[src/rtl/y86_pkg.sv]
// y86_pkg: shared Y86-64 fetch constants, state encoding and decode helpers
//   icode constants IHALT..IPOPQ, RNONE, fetch_state_t,
//   len_of(icode) -> instruction length in bytes, legal(icode, ifun) -> legality
package y86_pkg;

   localparam logic [3:0] IHALT   = 4'h0;
   localparam logic [3:0] INOP    = 4'h1;
   localparam logic [3:0] IRRMOVQ = 4'h2;
   localparam logic [3:0] IIRMOVQ = 4'h3;
   localparam logic [3:0] IRMMOVQ = 4'h4;
   localparam logic [3:0] IMRMOVQ = 4'h5;
   localparam logic [3:0] IOPQ    = 4'h6;
   localparam logic [3:0] IJXX    = 4'h7;
   localparam logic [3:0] ICALL   = 4'h8;
   localparam logic [3:0] IRET    = 4'h9;
   localparam logic [3:0] IPUSHQ  = 4'hA;
   localparam logic [3:0] IPOPQ   = 4'hB;
   localparam logic [3:0] RNONE   = 4'hF;

   typedef enum logic [2:0] {IDLE, OPB, REGB, CONST, DONE} fetch_state_t;

   function automatic logic [3:0] len_of(input logic [3:0] icode);
      case (icode)
         IRRMOVQ, IOPQ, IPUSHQ, IPOPQ: return 4'd2;
         IIRMOVQ, IRMMOVQ, IMRMOVQ:    return 4'd10;
         IJXX, ICALL:                  return 4'd9;
         default:                      return 4'd1;
      endcase
   endfunction

   function automatic logic legal(input logic [3:0] icode, input logic [3:0] ifun);
      case (icode)
         IRRMOVQ, IJXX: return ifun <= 4'd6;
         IOPQ:          return ifun <= 4'd3;
         IHALT, INOP, IIRMOVQ, IRMMOVQ, IMRMOVQ, ICALL, IRET, IPUSHQ, IPOPQ:
                        return ifun == 4'd0;
         default:       return 1'b0;
      endcase
   endfunction

endpackage

[src/rtl/y86_instr_len_chk.sv]
// y86_instr_len_chk: combinational legality and length of an opcode byte
//   icode, ifun in  : fields of the opcode byte
//   ok          out : icode/ifun pair is a legal instruction
//   len         out : instruction length in bytes (1, 2, 9 or 10)
module y86_instr_len_chk
   import y86_pkg::*;
(
   input  logic [3:0] icode,
   input  logic [3:0] ifun,
   output logic       ok,
   output logic [3:0] len
);

   assign ok  = legal(icode, ifun);
   assign len = len_of(icode);

endmodule

[src/rtl/y86_fetch_seq.sv]
// y86_fetch_seq: byte-serial Y86-64 instruction fetch over a req/ack byte memory
//   clk, rst_n            : clock, asynchronous active-low reset
//   fetch_req, fetch_pc   : start a fetch at fetch_pc (accepted only when idle)
//   busy                  : fetch in progress or result pending
//   mem_req/addr/rdata/ack/err : byte-wide instruction memory handshake
//   out_valid, out_ready  : decoded result handshake
//   icode ifun rA rB valC valP instr_valid imem_error : decoded fields and status
//   fetch_count           : good-instruction counter, only with Y86_FETCH_CNT_EN
module y86_fetch_seq
   import y86_pkg::*;
#(
   parameter int          ADDR_W    = 64,
   parameter int unsigned MEM_BYTES = 8192
) (
   input  logic              clk,
   input  logic              rst_n,
   input  logic              fetch_req,
   input  logic [ADDR_W-1:0] fetch_pc,
   output logic              busy,
   output logic              mem_req,
   output logic [ADDR_W-1:0] mem_addr,
   input  logic [7:0]        mem_rdata,
   input  logic              mem_ack,
   input  logic              mem_err,
   output logic              out_valid,
   input  logic              out_ready,
   output logic [3:0]        icode,
   output logic [3:0]        ifun,
   output logic [3:0]        rA,
   output logic [3:0]        rB,
   output logic [63:0]       valC,
   output logic [ADDR_W-1:0] valP,
   output logic              instr_valid,
   output logic              imem_error
`ifdef Y86_FETCH_CNT_EN
   ,
   output logic [31:0]       fetch_count
`endif
);

   fetch_state_t      state;
   logic [ADDR_W-1:0] pc_base;
   logic [2:0]        k;
   logic [ADDR_W:0]   nxt;
   logic              nxt_bad, pc_bad, ok;
   logic [3:0]        len;

   y86_instr_len_chk u_chk (.icode(mem_rdata[7:4]), .ifun(mem_rdata[3:0]), .ok(ok), .len(len));

   // Next byte address with carry so a wrap past 2^ADDR_W counts as out of range.
   assign nxt     = {1'b0, mem_addr} + 1'b1;
   assign nxt_bad = nxt[ADDR_W] || nxt[ADDR_W-1:0] >= ADDR_W'(MEM_BYTES);
   assign pc_bad  = fetch_pc >= ADDR_W'(MEM_BYTES);
   assign busy      = state != IDLE;
   assign out_valid = state == DONE;

   // mem_req stays high across back-to-back beats; mem_addr steps on each ack.
   // An out-of-range next address finishes the fetch instead of requesting it.
   always_ff @(posedge clk or negedge rst_n) begin
      if (!rst_n) begin
         state       <= IDLE;
         mem_req     <= 1'b0;
         mem_addr    <= '0;
         pc_base     <= '0;
         k           <= '0;
         icode       <= INOP;
         ifun        <= '0;
         rA          <= RNONE;
         rB          <= RNONE;
         valC        <= '0;
         valP        <= '0;
         instr_valid <= 1'b1;
         imem_error  <= 1'b0;
`ifdef Y86_FETCH_CNT_EN
         fetch_count <= '0;
`endif
      end else if (mem_req && mem_err) begin
         imem_error <= 1'b1;
         mem_req    <= 1'b0;
         state      <= DONE;
      end else begin
         case (state)
            IDLE: if (fetch_req) begin
               pc_base     <= fetch_pc;
               mem_addr    <= fetch_pc;
               k           <= '0;
               valC        <= '0;
               rA          <= RNONE;
               rB          <= RNONE;
               instr_valid <= 1'b1;
               imem_error  <= pc_bad;
               mem_req     <= !pc_bad;
               state       <= pc_bad ? DONE : OPB;
            end
            OPB: if (mem_ack) begin
               icode       <= mem_rdata[7:4];
               ifun        <= mem_rdata[3:0];
               instr_valid <= ok;
               valP        <= pc_base + ADDR_W'(ok ? len : 4'd1);
               // Finishing a legal multi-byte instruction here means the next address is bad.
               if (!ok || len == 4'd1 || nxt_bad) begin
                  imem_error <= ok && len != 4'd1;
                  mem_req    <= 1'b0;
                  state      <= DONE;
               end else begin
                  mem_addr <= nxt[ADDR_W-1:0];
                  state    <= (len == 4'd9) ? CONST : REGB;
               end
            end
            REGB: if (mem_ack) begin
               rA <= mem_rdata[7:4];
               rB <= mem_rdata[3:0];
               if (len_of(icode) == 4'd2 || nxt_bad) begin
                  imem_error <= len_of(icode) != 4'd2;
                  mem_req    <= 1'b0;
                  state      <= DONE;
               end else begin
                  mem_addr <= nxt[ADDR_W-1:0];
                  state    <= CONST;
               end
            end
            CONST: if (mem_ack) begin
               valC[{k, 3'b000} +: 8] <= mem_rdata;
               if (k == 3'd7 || nxt_bad) begin
                  imem_error <= k != 3'd7;
                  mem_req    <= 1'b0;
                  state      <= DONE;
               end else begin
                  mem_addr <= nxt[ADDR_W-1:0];
                  k        <= k + 3'd1;
               end
            end
            DONE: if (out_ready) begin
               state <= IDLE;
`ifdef Y86_FETCH_CNT_EN
               if (instr_valid && !imem_error && fetch_count != '1)
                  fetch_count <= fetch_count + 32'd1;
`endif
            end
            default: state <= IDLE;
         endcase
      end
   end

endmodule

[config.mk]
export PLATFORM = ihp-sg13g2
export DESIGN_NAME = y86_fetch_seq
export DESIGN_NICKNAME = d
export VERILOG_FILES = /design/src/rtl/y86_pkg.sv /design/src/rtl/y86_instr_len_chk.sv /design/src/rtl/y86_fetch_seq.sv
export SDC_FILE = /design/constraint.sdc
export NUM_CORES = 1
export LEC_CHECK = 0
export ABC_AREA = 1
export BUFFER_PORTS_ARGS = -buffer_cell sg13g2_buf_2
export CAP_MARGIN = 5
export CELL_PAD_IN_SITES_DETAIL_PLACEMENT = 0
export CELL_PAD_IN_SITES_GLOBAL_PLACEMENT = 1
export CORE_MARGIN = 20
export CORE_UTILIZATION = 40
export DETAILED_ROUTE_END_ITERATION = 7
export PLACE_DENSITY_LB_ADDON = 0.05
export SETUP_SLACK_MARGIN = 0.05
export SYNTH_ARGS = -nofsm -noshare
export SYNTH_HDL_FRONTEND = slang
export SYNTH_SLANG_ARGS = --single-unit
[constraint.sdc]
create_clock -name clk -period 3.78 [get_ports clk]
set_clock_uncertainty 0.05 [all_clocks]
set_input_delay 0.189 -clock clk [delete_from_list [all_inputs] [get_ports clk]]
set_output_delay 0.189 -clock clk [all_outputs]
set_load 0.02 [all_outputs]
# Word-level counts from Yosys, hierarchy flattened

Memories as Yosys holds them, arrays and structs flattened.
Index checks and enable logic that the tools add are counted.
W data, S select, Z words.

$add $sub $neg: 4
Multiply operators: 0
Divide/modulo/power cells: 0
$lt $le $gt $ge: 4
Equal/unequal tests: 37
Shifts and indexed selects: 2
Multiplexer cells: 63
Bitwise logic cells: 1
Reductions and logical operators: 29

Operator list:

| cell                     | count |
|---|---|
| $mux W64                 | 9 |
| $pmux W64 S4             | 1 |
| $ge A64 B14 Y1 const B   | 2 |
| $pmux W64 S2             | 1 |
| $add A64 B1 Y65 const B  | 1 |
| $add A64 B4 Y64          | 1 |
| $bwmux W64               | 1 |
| $shift A8 B8 Y64 const A | 1 |
| $shiftx A8 B8 Y64        | 1 |
| $mux W4                  | 11 |
| $mux W3                  | 13 |
| $ne A3 B3 Y1 const B     | 8 |
| $eq A4 B4 Y1 const B     | 5 |
| $mux W1                  | 19 |
| $eq A4 B3 Y1 const B     | 4 |
| $pmux W4 S2              | 2 |
| $pmux W3 S5              | 1 |
| $ne A2 B2 Y1 const B     | 7 |
| $eq A4 B2 Y1 const B     | 3 |
| $reduce_and A4 Y1        | 3 |
| $reduce_and A9 Y1        | 1 |
| $reduce_or A9 Y1         | 1 |
| $eq A4 B1 Y1 const B     | 2 |
| $logic_not A4 Y1         | 2 |
| 28 further kinds         | 40 |

Register bits after elaboration: 281
Bits in latches: 0
RAM bits: 0
ROM bits: 144
Output and inout bits: 213
Memories: 3

Memories:

| memory          | depth | bits a word | read ports | clocked after memory_dff | wr ports | line          | text |
|---|---|---|---|---|---|---|---|
| (no name shown) | 16    | 3           | 1          | 0                        | 0        | y86_pkg.sv:23 | `case (icode)` |
| (no name shown) | 16    | 3           | 1          | 0                        | 0        | y86_pkg.sv:23 |  |
| (no name shown) | 16    | 3           | 1          | 0                        | 0        | y86_pkg.sv:23 |  |

# Depth between registers and ports, before layout

Gate-level depths: netlist of the first run.
An unclocked memory read counts as a cell.

Word-level depth: 15
Gate-level depth with buffers: 33

# By module

Synthesis of the first run repeated with hierarchy kept, for this count alone.

Cell total of the unflattened synthesis: 1779
Area total of the unflattened synthesis: 27237.7 sq um

By module, submodules not included:

| module            | instances | cells each | area each (sq um) | seq. area each (sq um) |
|---|---|---|---|---|
| y86_fetch_seq     | 1         | 1747       | 26971.0           | 13765.9 |
| y86_instr_len_chk | 1         | 32         | 266.7             | 0.0 |

# Worst setup path before layout of the first run

Ideal clock, no wire load.

Path type: register to register
Start point: reg mem_addr[0]
End point: reg mem_addr[10]
Library setup time: 118 ps
Data arrival time: 3420 ps
Path slack: 192 ps
Stages on the path, launching flop included: 28
Buffers on the path: 4
Period minus slack after synthesis: 3588 ps
Path through: dfrbpq_1 nand3_1 nor3_2 nand4_1 nor3_2 nand4_1 nor3_2 nand4_1 nor3_2 nand3_1 buf_2 nor3_2 nand3_1 buf_2 nor3_1 nand3_1 nor3_1 xnor2_1 nor3_2 nand3_1 nor2_2 nor2_2 nor2_1 nand2b_2 buf_8 buf_16 nand2_2 nand2_2

Word-level cells in the longest chain between the ends: 6
Elaborated cells on any way between the ends: 17
Classes of those cells: add/sub (1); order compare (1); eq/ne (3); mux (7); reduce/logical (5)

RTL lines:

| what                                  | line                                                             | text |
|---|---|---|
| from (decl)                           | y86_fetch_seq.sv:21                                              | `output logic [ADDR_W-1:0] mem_addr,` |
| from (signal assigned)                | y86_fetch_seq.sv:85                                              | `mem_addr <= fetch_pc;` |
| from (signal assigned)                | y86_fetch_seq.sv:106                                             | `mem_addr <= nxt[ADDR_W-1:0];` |
| from (signal assigned)                | y86_fetch_seq.sv:118                                             | `mem_addr <= nxt[ADDR_W-1:0];` |
| $add A64 B1 Y65 (*)                   | y86_fetch_seq.sv:51                                              | `assign nxt = {1'b0, mem_addr} + 1'b1;` |
| $ge A64 B14 Y1                        | y86_fetch_seq.sv:52                                              | `assign nxt_bad = nxt[ADDR_W] \|\| nxt[ADDR_W-1:0] >= ADDR_W'(MEM_BYTES);` |
| $logic_or A1 B1 Y1                    | y86_fetch_seq.sv:52                                              |  |
| $logic_or A1 B1 Y1 (on tied branches) | y86_fetch_seq.sv:124, y86_fetch_seq.sv:101, y86_fetch_seq.sv:113 |  |
| $ne A2 B2 Y1 (no line)                | n/a                                                              |  |
| $reduce_and A9 Y1 (no line)           | n/a                                                              |  |

Mark *: on every way between the ends. The rest lies on a longest branch, timed or not. The select of a mux whose other input is x is not followed.
A chain may end at the register's enable or synchronous reset.

# Worst setup path in the final report of the first run

Same ends and word-level chain as after synthesis.

==> results_dict.tcl, run 1 <==
set metrics [dict create \
    crit_top_cell "nor3_2" \
    drv_fanout 0 \
    final_antenna_net_count 0 \
    cts-root-buf "buf_8" \
    pwr_density_cell_nw_per_um2 325 \
    grt_pass1_vias 13673 \
    dieHeight_um 298 \
    slowest_delay_ns 0.21 \
    wl_metal3_mm 31.0 \
    start_util_pct 40.9 \
    period_share_pct 102 \
    cts_buffers 45 \
    cp_max_fo 3 \
    row_count 67 \
    ios 291 \
    drt_pass1_iterations 4 \
    vias 13292 \
    grt_max_degree 9 \
    worst_setup_path_start_kind "flip-flop" \
    antenna_cells 0 \
    worst_slew_pin_slew_ns 0.515 \
    fin_ws_ns -0.0852 \
    fmax_mhz 259 \
    syn_inst 1716 \
    core_area_um2 65300 \
    slew_headroom_pct 79.5 \
    track_usage_pct 9.81 \
    ys_types 33 \
    ir_drop_uv 22500 \
    port_buffers 290 \
    cp-end-kind "flip-flop" \
    htreeDepth 3 \
    gp_congestion 0.537 \
    place_hpwl_mm 55.4 \
    clock_path_buffers 3 \
    leakagePower_nw 2160 \
    cpMaxStageDelayCell "nand4_1" \
    drive_gt1_share_pct 24.9 \
    nNetsFinal 2398 \
    synth.net_count 1794 \
    cts_sinks 281 \
    syn_area_um2 26700 \
    insertion_delay_ns 0.31 \
    drt_iter0_drc 660 \
    path_clk_slew_ns 0.03 \
    report.final.setup_viol 63 \
    antenna_found_initial 0 \
    r2r_slack_ns -0.09 \
    syn2layout_area_growth_pct 27.1 \
    dieArea_um2 89000 \
    yosys_warnings 1 \
    ys_ff_latch 281 \
    final_common_cell "buf_2" \
    fin_util_pct 52.0 \
    hold_path.class "input port to flip-flop" \
    ys_seq_area_share_pct 51.6 \
    finalHoldViolCount 0 \
    cts_tree "done" \
    cp_data_arrival_time_ns 4.01 \
    routed_via_density 5.72 \
    timing.critical_path.required_ns 3.92 \
    post_synth.cell_area_avg_um2 15.5 \
    wl_metal4_mm 1.79 \
    dieWidth_um 298 \
    tap-cell-count 0 \
    grt_setup_unrepaired "yes" \
    slew_violations 0 \
    final.setup.tns_ns -4.11 \
    crit_type "flip-flop to flip-flop" \
    mostFrequentLayoutCells "308 x buf_2, 291 x buf_1, 281 x dfrbpq_1" \
    grt_pass1_wl_mm 101 \
    wl_metal2_mm 35.3 \
    violations "setup timing" \
    drt_wl_total_mm 68.1 \
    drc_errors 0 \
    cap_violations 0 \
    period_needed_ns 3.87 \
    status "complete, but fails checks" \
    wire_per_inst_um 29.3 \
    overflow 0 \
]
## worst max-delay path: cells and delay by family (launching register included)
family	cells	cell delay (ns)
xor+xnor	1	0.06
simple gates	22	2.36
flops	1	0.18
buf+inv	11	1.10
## cell usage after synthesis (all sizes together)
cell type	number	area [um2]
nand2	375	3190
dfrbpq	281	13800
inv	214	1180
o21ai	162	1470
nor2	141	1040
a21oi	80	726
buf	80	918
nand3	78	708
nand4	73	795
xnor2	71	1030
nor3	57	633
nor4	34	370
a21o	19	241
nand2b	18	174
xor2	10	145
nor2b	7	70.8
mux2	5	90.7
and2	4	36.3
nand3b	4	50.8
and3	1	12.7
and4	1	14.5
or2	1	9.07
## power breakdown
part | switching (mW) | internal, mW
sequential | 0.458 | 4.97
combinational | 1.71 | 1.25
clock | 0.902 | 1.74
## final cells by class
cell class	instances	area [um2]
fill	3809	31400
sequential	281	13800
multi-input combinational	1141	11000
timing repair buffer	637	5930
clock buffer	50	2070
inverter	214	1180
clock inverter	1	5.44
## final timing paths
path	from	end	cells after the start
worst min register to register	valP[46]$_DFFE_PN0P_	valP[46]$_DFFE_PN0P_	2
max in group asynchronous	rst_n	mem_addr[7]$_DFFE_PN0P_	5
worst max register to register	mem_addr[0]$_DFFE_PN0P_	mem_addr[10]$_DFFE_PN0P_	34
worst max-delay path	mem_addr[0]$_DFFE_PN0P_	mem_addr[10]$_DFFE_PN0P_	34
min in group asynchronous	rst_n	valC[59]$_DFFE_PN0P_	1
worst min-delay path	fetch_pc[11]	pc_base[11]$_DFFE_PN0P_	3
## repair_timing
action,in CTS,in global routing
hold buffers,8,3
setup endpoints to repair,67,79
setup buffers,58,20
resized for setup,38,25
hold endpoints to repair,8,3
pin swaps,8,36
## logic make-up (layout without fill, tap and decap cells)
family | Yosys count | after routing | share of synthesized area [%]
simple gates | 794 | 794 | 26.6
xor+xnor | 81 | 81 | 4.41
compound gates | 261 | 261 | 9.13
buf+inv | 294 | 902 | 7.87
mux | 5 | 5 | 0.340
flops | 281 | 281 | 51.6
## state kept, by name, indices dropped and copies added, names as in the netlist
register / count
imem_error: 1
valP: 64
valC: 64
ifun: 4
mem_addr: 64
rB: 4
mem_req: 1
k: 3
rA: 4
icode: 4
pc_base: 64
state: 3
instr_valid: 1
## metal layers
layer   global-route usage (%)  up-vias  share of wire [%]
Metal1                       -     7046                  -
Metal2                    23.8     6016                 52
Metal3                    16.2      226                 45
Metal4                       0        4                2.6
Metal5                       0        -              0.038
## per-stage QoR
step	hold slack [ns]	worst slack, ns	instance area (um2)	cells	total power [mW]
2_1_floorplan	0.230	0.192	26700	1716	7.17
3_3_place_gp	0.234	-0.120	30600	2191	8.16
3_5_place_dp	0.235	-0.204	30600	2191	8.19
6_report	0.0292	-0.0852	33900	2324	11.0
5_1_grt	0.000122	-0.450	33900	2324	11.5
4_1_cts	0.0000306	-0.0283	33700	2308	11.1
Power figures use the tool's default switching activity.
==> run 2: changes to the inputs <==
==> constraint.sdc (replaced) <==
create_clock -name clk -period 3.78 [get_ports clk]
set_clock_uncertainty 0.05 [all_clocks]
set_input_delay 0.756 -clock clk [delete_from_list [all_inputs] [get_ports clk]]
set_output_delay 0.756 -clock clk [all_outputs]
set_load 0.02 [all_outputs]
==> results_dict.tcl, run 2 (synthesis results as in run 1) <==
set metrics [dict create \
    cp-end-kind "flip-flop" \
    ir_drop_uv 8970 \
    dp_slack_ns -0.351 \
    power_frac_seq_pct 49.0 \
    crit_top_cell "nor3_2" \
    port_buffers 290 \
    path_clk_slew_ns 0.03 \
    status "complete, but fails checks" \
    p_comb_share_pct 27.1 \
    placed_cells_incl_taps 2199 \
    pwr_density_cell_nw_per_um2 327 \
    dieArea_um2 89000 \
    r2r_slack_ns -0.10 \
    p_int_mw 7.97 \
    routed_via_density 5.77 \
    worst_slew_pin_slew_ns 0.557 \
    regArea_um2 13800 \
    slew_violations 0 \
    grt_pass1_vias 13666 \
    grt_max_degree 9 \
    core_area_um2 65300 \
    start_util_pct 40.9 \
    startpoint "mem_addr[2]$_DFFE_PN0P_" \
    slowest_delay_ns 0.30 \
    violations "setup timing" \
    final_antenna_net_count 0 \
    drive_gt1_share_pct 26.6 \
    drc_errors 0 \
    cts_tree "done" \
    cpMaxStageDelayCell "nand4_1" \
    htreeDepth 3 \
    wire_per_inst_um 29.8 \
    nNetsFinal 2366 \
    sw_frac_of_total_pct 27.9 \
    track_usage_pct 9.67 \
    finalHoldViolCount 0 \
    drt_pass1_iterations 4 \
    period_share_pct 103 \
    vias 13217 \
    final_common_cell "buf_2" \
    dieHeight_um 298 \
    syn2layout_area_growth_pct 27.0 \
    fmax_mhz 258 \
    final.setup.tns_ns -3.29 \
    mostFrequentLayoutCells "302 x buf_2, 281 x dfrbpq_1, 269 x buf_1" \
    cts_sinks 281 \
    drv_fanout 0 \
    overflow 0 \
    cp_data_arrival_time_ns 4.03 \
    row_count 67 \
    tap-cell-count 0 \
    leakagePower_nw 2150 \
    cts_buffers 45 \
    period_needed_ns 3.88 \
    cap_violations 0 \
    fin_cells 2292 \
    ios 291 \
    dieWidth_um 298 \
    multi_input_area_um2 11100 \
    gp_congestion 0.534 \
    antenna_cells 0 \
    cts-root-buf "buf_8" \
    clock_power_share_pct 23.9 \
    crit_type "flip-flop to flip-flop" \
    place_hpwl_mm 56.0 \
    drt_iter0_drc 636 \
    hold_path.class "flip-flop to flip-flop" \
    antenna_found_initial 0 \
    timing.critical_path.required_ns 3.92 \
    worstHoldStart "valP[48]$_DFFE_PN0P_" \
    insertion_delay_ns 0.31 \
    nFillCells 3855 \
    grt_pass1_wl_mm 99.4 \
    worst_setup_path_start_kind "flip-flop" \
    grt_setup_unrepaired "yes" \
    cp_max_fo 5 \
    net-switching-power_mw 3.09 \
    report.final.setup_viol 63 \
    slew_headroom_pct 77.8 \
    drt_wl_total_mm 68.2 \
    fin_ws_ns -0.102 \
    clock_path_buffers 3 \
    timing.rr.start "mem_addr[2]$_DFFE_PN0P_" \
]
-- run 2: cell types whose count changed in the layout (fill, tap and decap cells not counted), sizes merged --
cell,change
dlygate4sd3,-11
buf,-21
-- run 2: final timing paths --
check,depth (start not counted),end
max in group asynchronous,5,pc_base[5]$_DFFE_PN0P_
max reg2reg,30,mem_addr[0]$_DFFE_PN0P_
max,30,mem_addr[0]$_DFFE_PN0P_
min,2,valP[48]$_DFFE_PN0P_
min in group asynchronous,1,valC[12]$_DFFE_PN0P_
min reg2reg,2,valP[48]$_DFFE_PN0P_
-- run 2: area by class of cell --
type	instances	area share, %
clock buffers	50	6.12
clock inverters	1	0.0161
inverters	214	3.58
multi-input cells	1141	32.8
flip-flops and latches	281	40.6
repair buffers	605	16.8
-- run 2: what timing repair did --
| item | CTS | global route |
|---|---|---|
| setup endpoints to repair | 73 | 93 |
| pin swaps | 3 | 33 |
| gates resized for setup | 7 | 95 |
| setup buffers | 7 | 37 |
| hold buffers | 0 | 0 |
-- run 2: power groups by stage --
stage          Clock [mW]  Combinational [mW]  Sequential [mW]
2_1_floorplan           0                1.66             5.51
3_3_place_gp            0                2.70             5.45
3_5_place_dp            0                2.74             5.45
4_1_cts              2.67                2.76             5.42
5_1_grt              2.77                3.30             5.50
6_report             2.65                3.00             5.42
-- run 2: worst max-delay path, delay by kind of cell, from the launching register on --
kind | cells | cell delay [ns]
xor gates and xnor gates | 1 | 0.13
buffers and inverters | 8 | 0.83
DFF | 1 | 0.18
and+or+nand+nor | 21 | 2.58
-- run 2: per-stage QoR --
stage,util [%],cell area (um2),hold slack [ns],power (mW)
floorplan,-,26700,0.230,7.17
global placement,47.0,30700,0.234,8.15
detailed placement,47.0,30700,0.232,8.19
CTS,50.4,32900,0.241,10.9
global route,51.9,33900,0.255,11.6
finish,51.9,33900,0.242,11.1
-- run 2: metal layers --
metal   vias up  part of all wire [%]  GRT usage (%)  wire, um
Metal1     6980                     -              -         -
Metal2     5998                    51           23.2     34900
Metal3      236                    46           16.1     31100
Metal4        3                   3.2         0.0384      2170
Metal5        -                 0.019              0        13
==> run 3: changes to the inputs <==
GPL_TIMING_DRIVEN = 1   (was unset)
RECOVER_POWER = 50   (was unset)
==> results_dict.tcl, run 3 (synthesis results as in run 1) <==
set metrics [dict create \
    core_area_um2 65300 \
    htreeDepth 3 \
    drt_wl_total_mm 68.0 \
    start_util_pct 40.9 \
    dieHeight_um 298 \
    dieWidth_um 298 \
    mostFrequentLayoutCells "447 x buf_1, 281 x dfrbpq_1, 221 x nand2_1" \
    cpMaxStageDelayCell "nand4_1" \
    routed_via_density 5.80 \
    report.final.setup_viol 63 \
    use_metal4_pct 0.0384 \
    period_needed_ns 3.87 \
    grt_max_degree 9 \
    dieArea_um2 89000 \
    antenna_cells 0 \
    violations "setup timing" \
    final_antenna_net_count 0 \
    path_clk_slew_ns 0.03 \
    antenna_found_initial 0 \
    drive_gt1_share_pct 18.8 \
    insertion_delay_ns 0.31 \
    gp_congestion 0.534 \
    place_hpwl_mm 56.0 \
    fin_ws_ns -0.0907 \
    finalHoldViolCount 0 \
    p_total_mw 11.0 \
    leakagePower_nw 2150 \
    crit_type "flip-flop to flip-flop" \
    tap-cell-count 0 \
    overflow 0 \
    vias 13298 \
    ios 291 \
    cp_data_arrival_time_ns 4.02 \
    status "complete, but fails checks" \
    cp_max_fo 5 \
    wire_per_inst_um 29.7 \
    placed_cells_incl_taps 2199 \
    cts_tree "done" \
    final_common_cell "buf_1" \
    ir_drop_uv 8960 \
    slew_headroom_pct 79.0 \
    grt.metal2_usage_pct 23.2 \
    grt-busiest-layer "Metal2" \
    grt_pass1_wl_mm 99.4 \
    cts-root-buf "buf_8" \
    cts_buffers 45 \
    fmax_mhz 258 \
    nNetsFinal 2366 \
    r2r_cells 32 \
    drt_iter0_drc 644 \
    slew_violations 0 \
    worst_setup_path_start_kind "flip-flop" \
    grtUsagemetal3_pct 16.1 \
    cts_sinks 281 \
    grt_setup_unrepaired "yes" \
    slowest_delay_ns 0.31 \
    pwr_density_cell_nw_per_um2 329 \
    period_share_pct 102 \
    fin_cells 2292 \
    port_buffers 290 \
    drt_pass1_iterations 5 \
    final.setup.tns_ns -3.82 \
    dp_slack_ns -0.351 \
    grt_pass1_vias 13666 \
    cp-end-kind "flip-flop" \
    track_usage_pct 9.67 \
    timing.critical_path.required_ns 3.92 \
    worst_slew_pin_slew_ns 0.527 \
    hold_path.class "flip-flop to flip-flop" \
    drc_errors 0 \
    syn2layout_area_growth_pct 25.7 \
    clock_path_buffers 3 \
    row_count 67 \
    crit_top_cell "nor3_2" \
    drv_fanout 0 \
    fin_util_pct 51.4 \
    hold_depth 2 \
    cap_violations 0 \
]
[run 3: layout make-up]
type	count	area (um2)
Timing Repair Buffer	605	5380
Inverter	214	1210
Clock buffer	50	2070
Multi-Input combinational cell	1141	11100
Clock inverter	1	5.44
Sequential cell	281	13800
Fill cell	3918	31700
[run 3: path summary, 6_finish.rpt]
| path | start | endpoint | slack (ns) |
|---|---|---|---|
| setup / recovery | mem_addr[2]$_DFFE_PN0P_ | mem_addr[0]$_DFFE_PN0P_ | -0.09 |
| setup reg to reg | mem_addr[2]$_DFFE_PN0P_ | mem_addr[0]$_DFFE_PN0P_ | -0.09 |
| hold reg to reg | valP[48]$_DFFE_PN0P_ | valP[48]$_DFFE_PN0P_ | 0.24 |
| hold / removal | valP[48]$_DFFE_PN0P_ | valP[48]$_DFFE_PN0P_ | 0.24 |
| max in group asynchronous | rst_n | pc_base[5]$_DFFE_PN0P_ | 1.84 |
| min in group asynchronous | rst_n | valC[12]$_DFFE_PN0P_ | 0.82 |
[run 3: per-layer routing]
| metal | routed length (um) | vias up |
|---|---|---|
| Metal5 | 0 | - |
| Metal4 | 2060 | 0 |
| Metal3 | 31000 | 254 |
| Metal2 | 34900 | 6056 |
| Metal1 | - | 6988 |
[run 3: worst max-delay path, delay by kind of cell, from the launching register on]
family,cells,cell delay (ns)
xor gates and xnor gates,1,0.06
buffers and inverters,10,0.99
DFF,1,0.18
and+or+nand+nor,21,2.48
[run 3: report_power, final]
group | internal (mW) | total (mW) | switching [mW]
combinational | 1.22 | 2.95 | 1.74
sequential | 4.97 | 5.42 | 0.448
clock | 1.74 | 2.65 | 0.903
[run 3: through the flow]
stage / hold WS [ns] / area (um2)
floorplan: 0.230 / 26700
global placement: 0.234 / 30700
detailed placement: 0.232 / 30700
CTS: 0.241 / 32900
global route: 0.255 / 33500
finish: 0.239 / 33500
[run 3: timing repair]
item | CTS | global route
setup buffers | 7 | 37
gates cloned | 0 | 0
hold endpoints to repair | 0 | 0
hold buffers | 0 | 0
setup endpoints to repair | 73 | 93
pin swaps | 3 | 33
resized for setup | 7 | 95
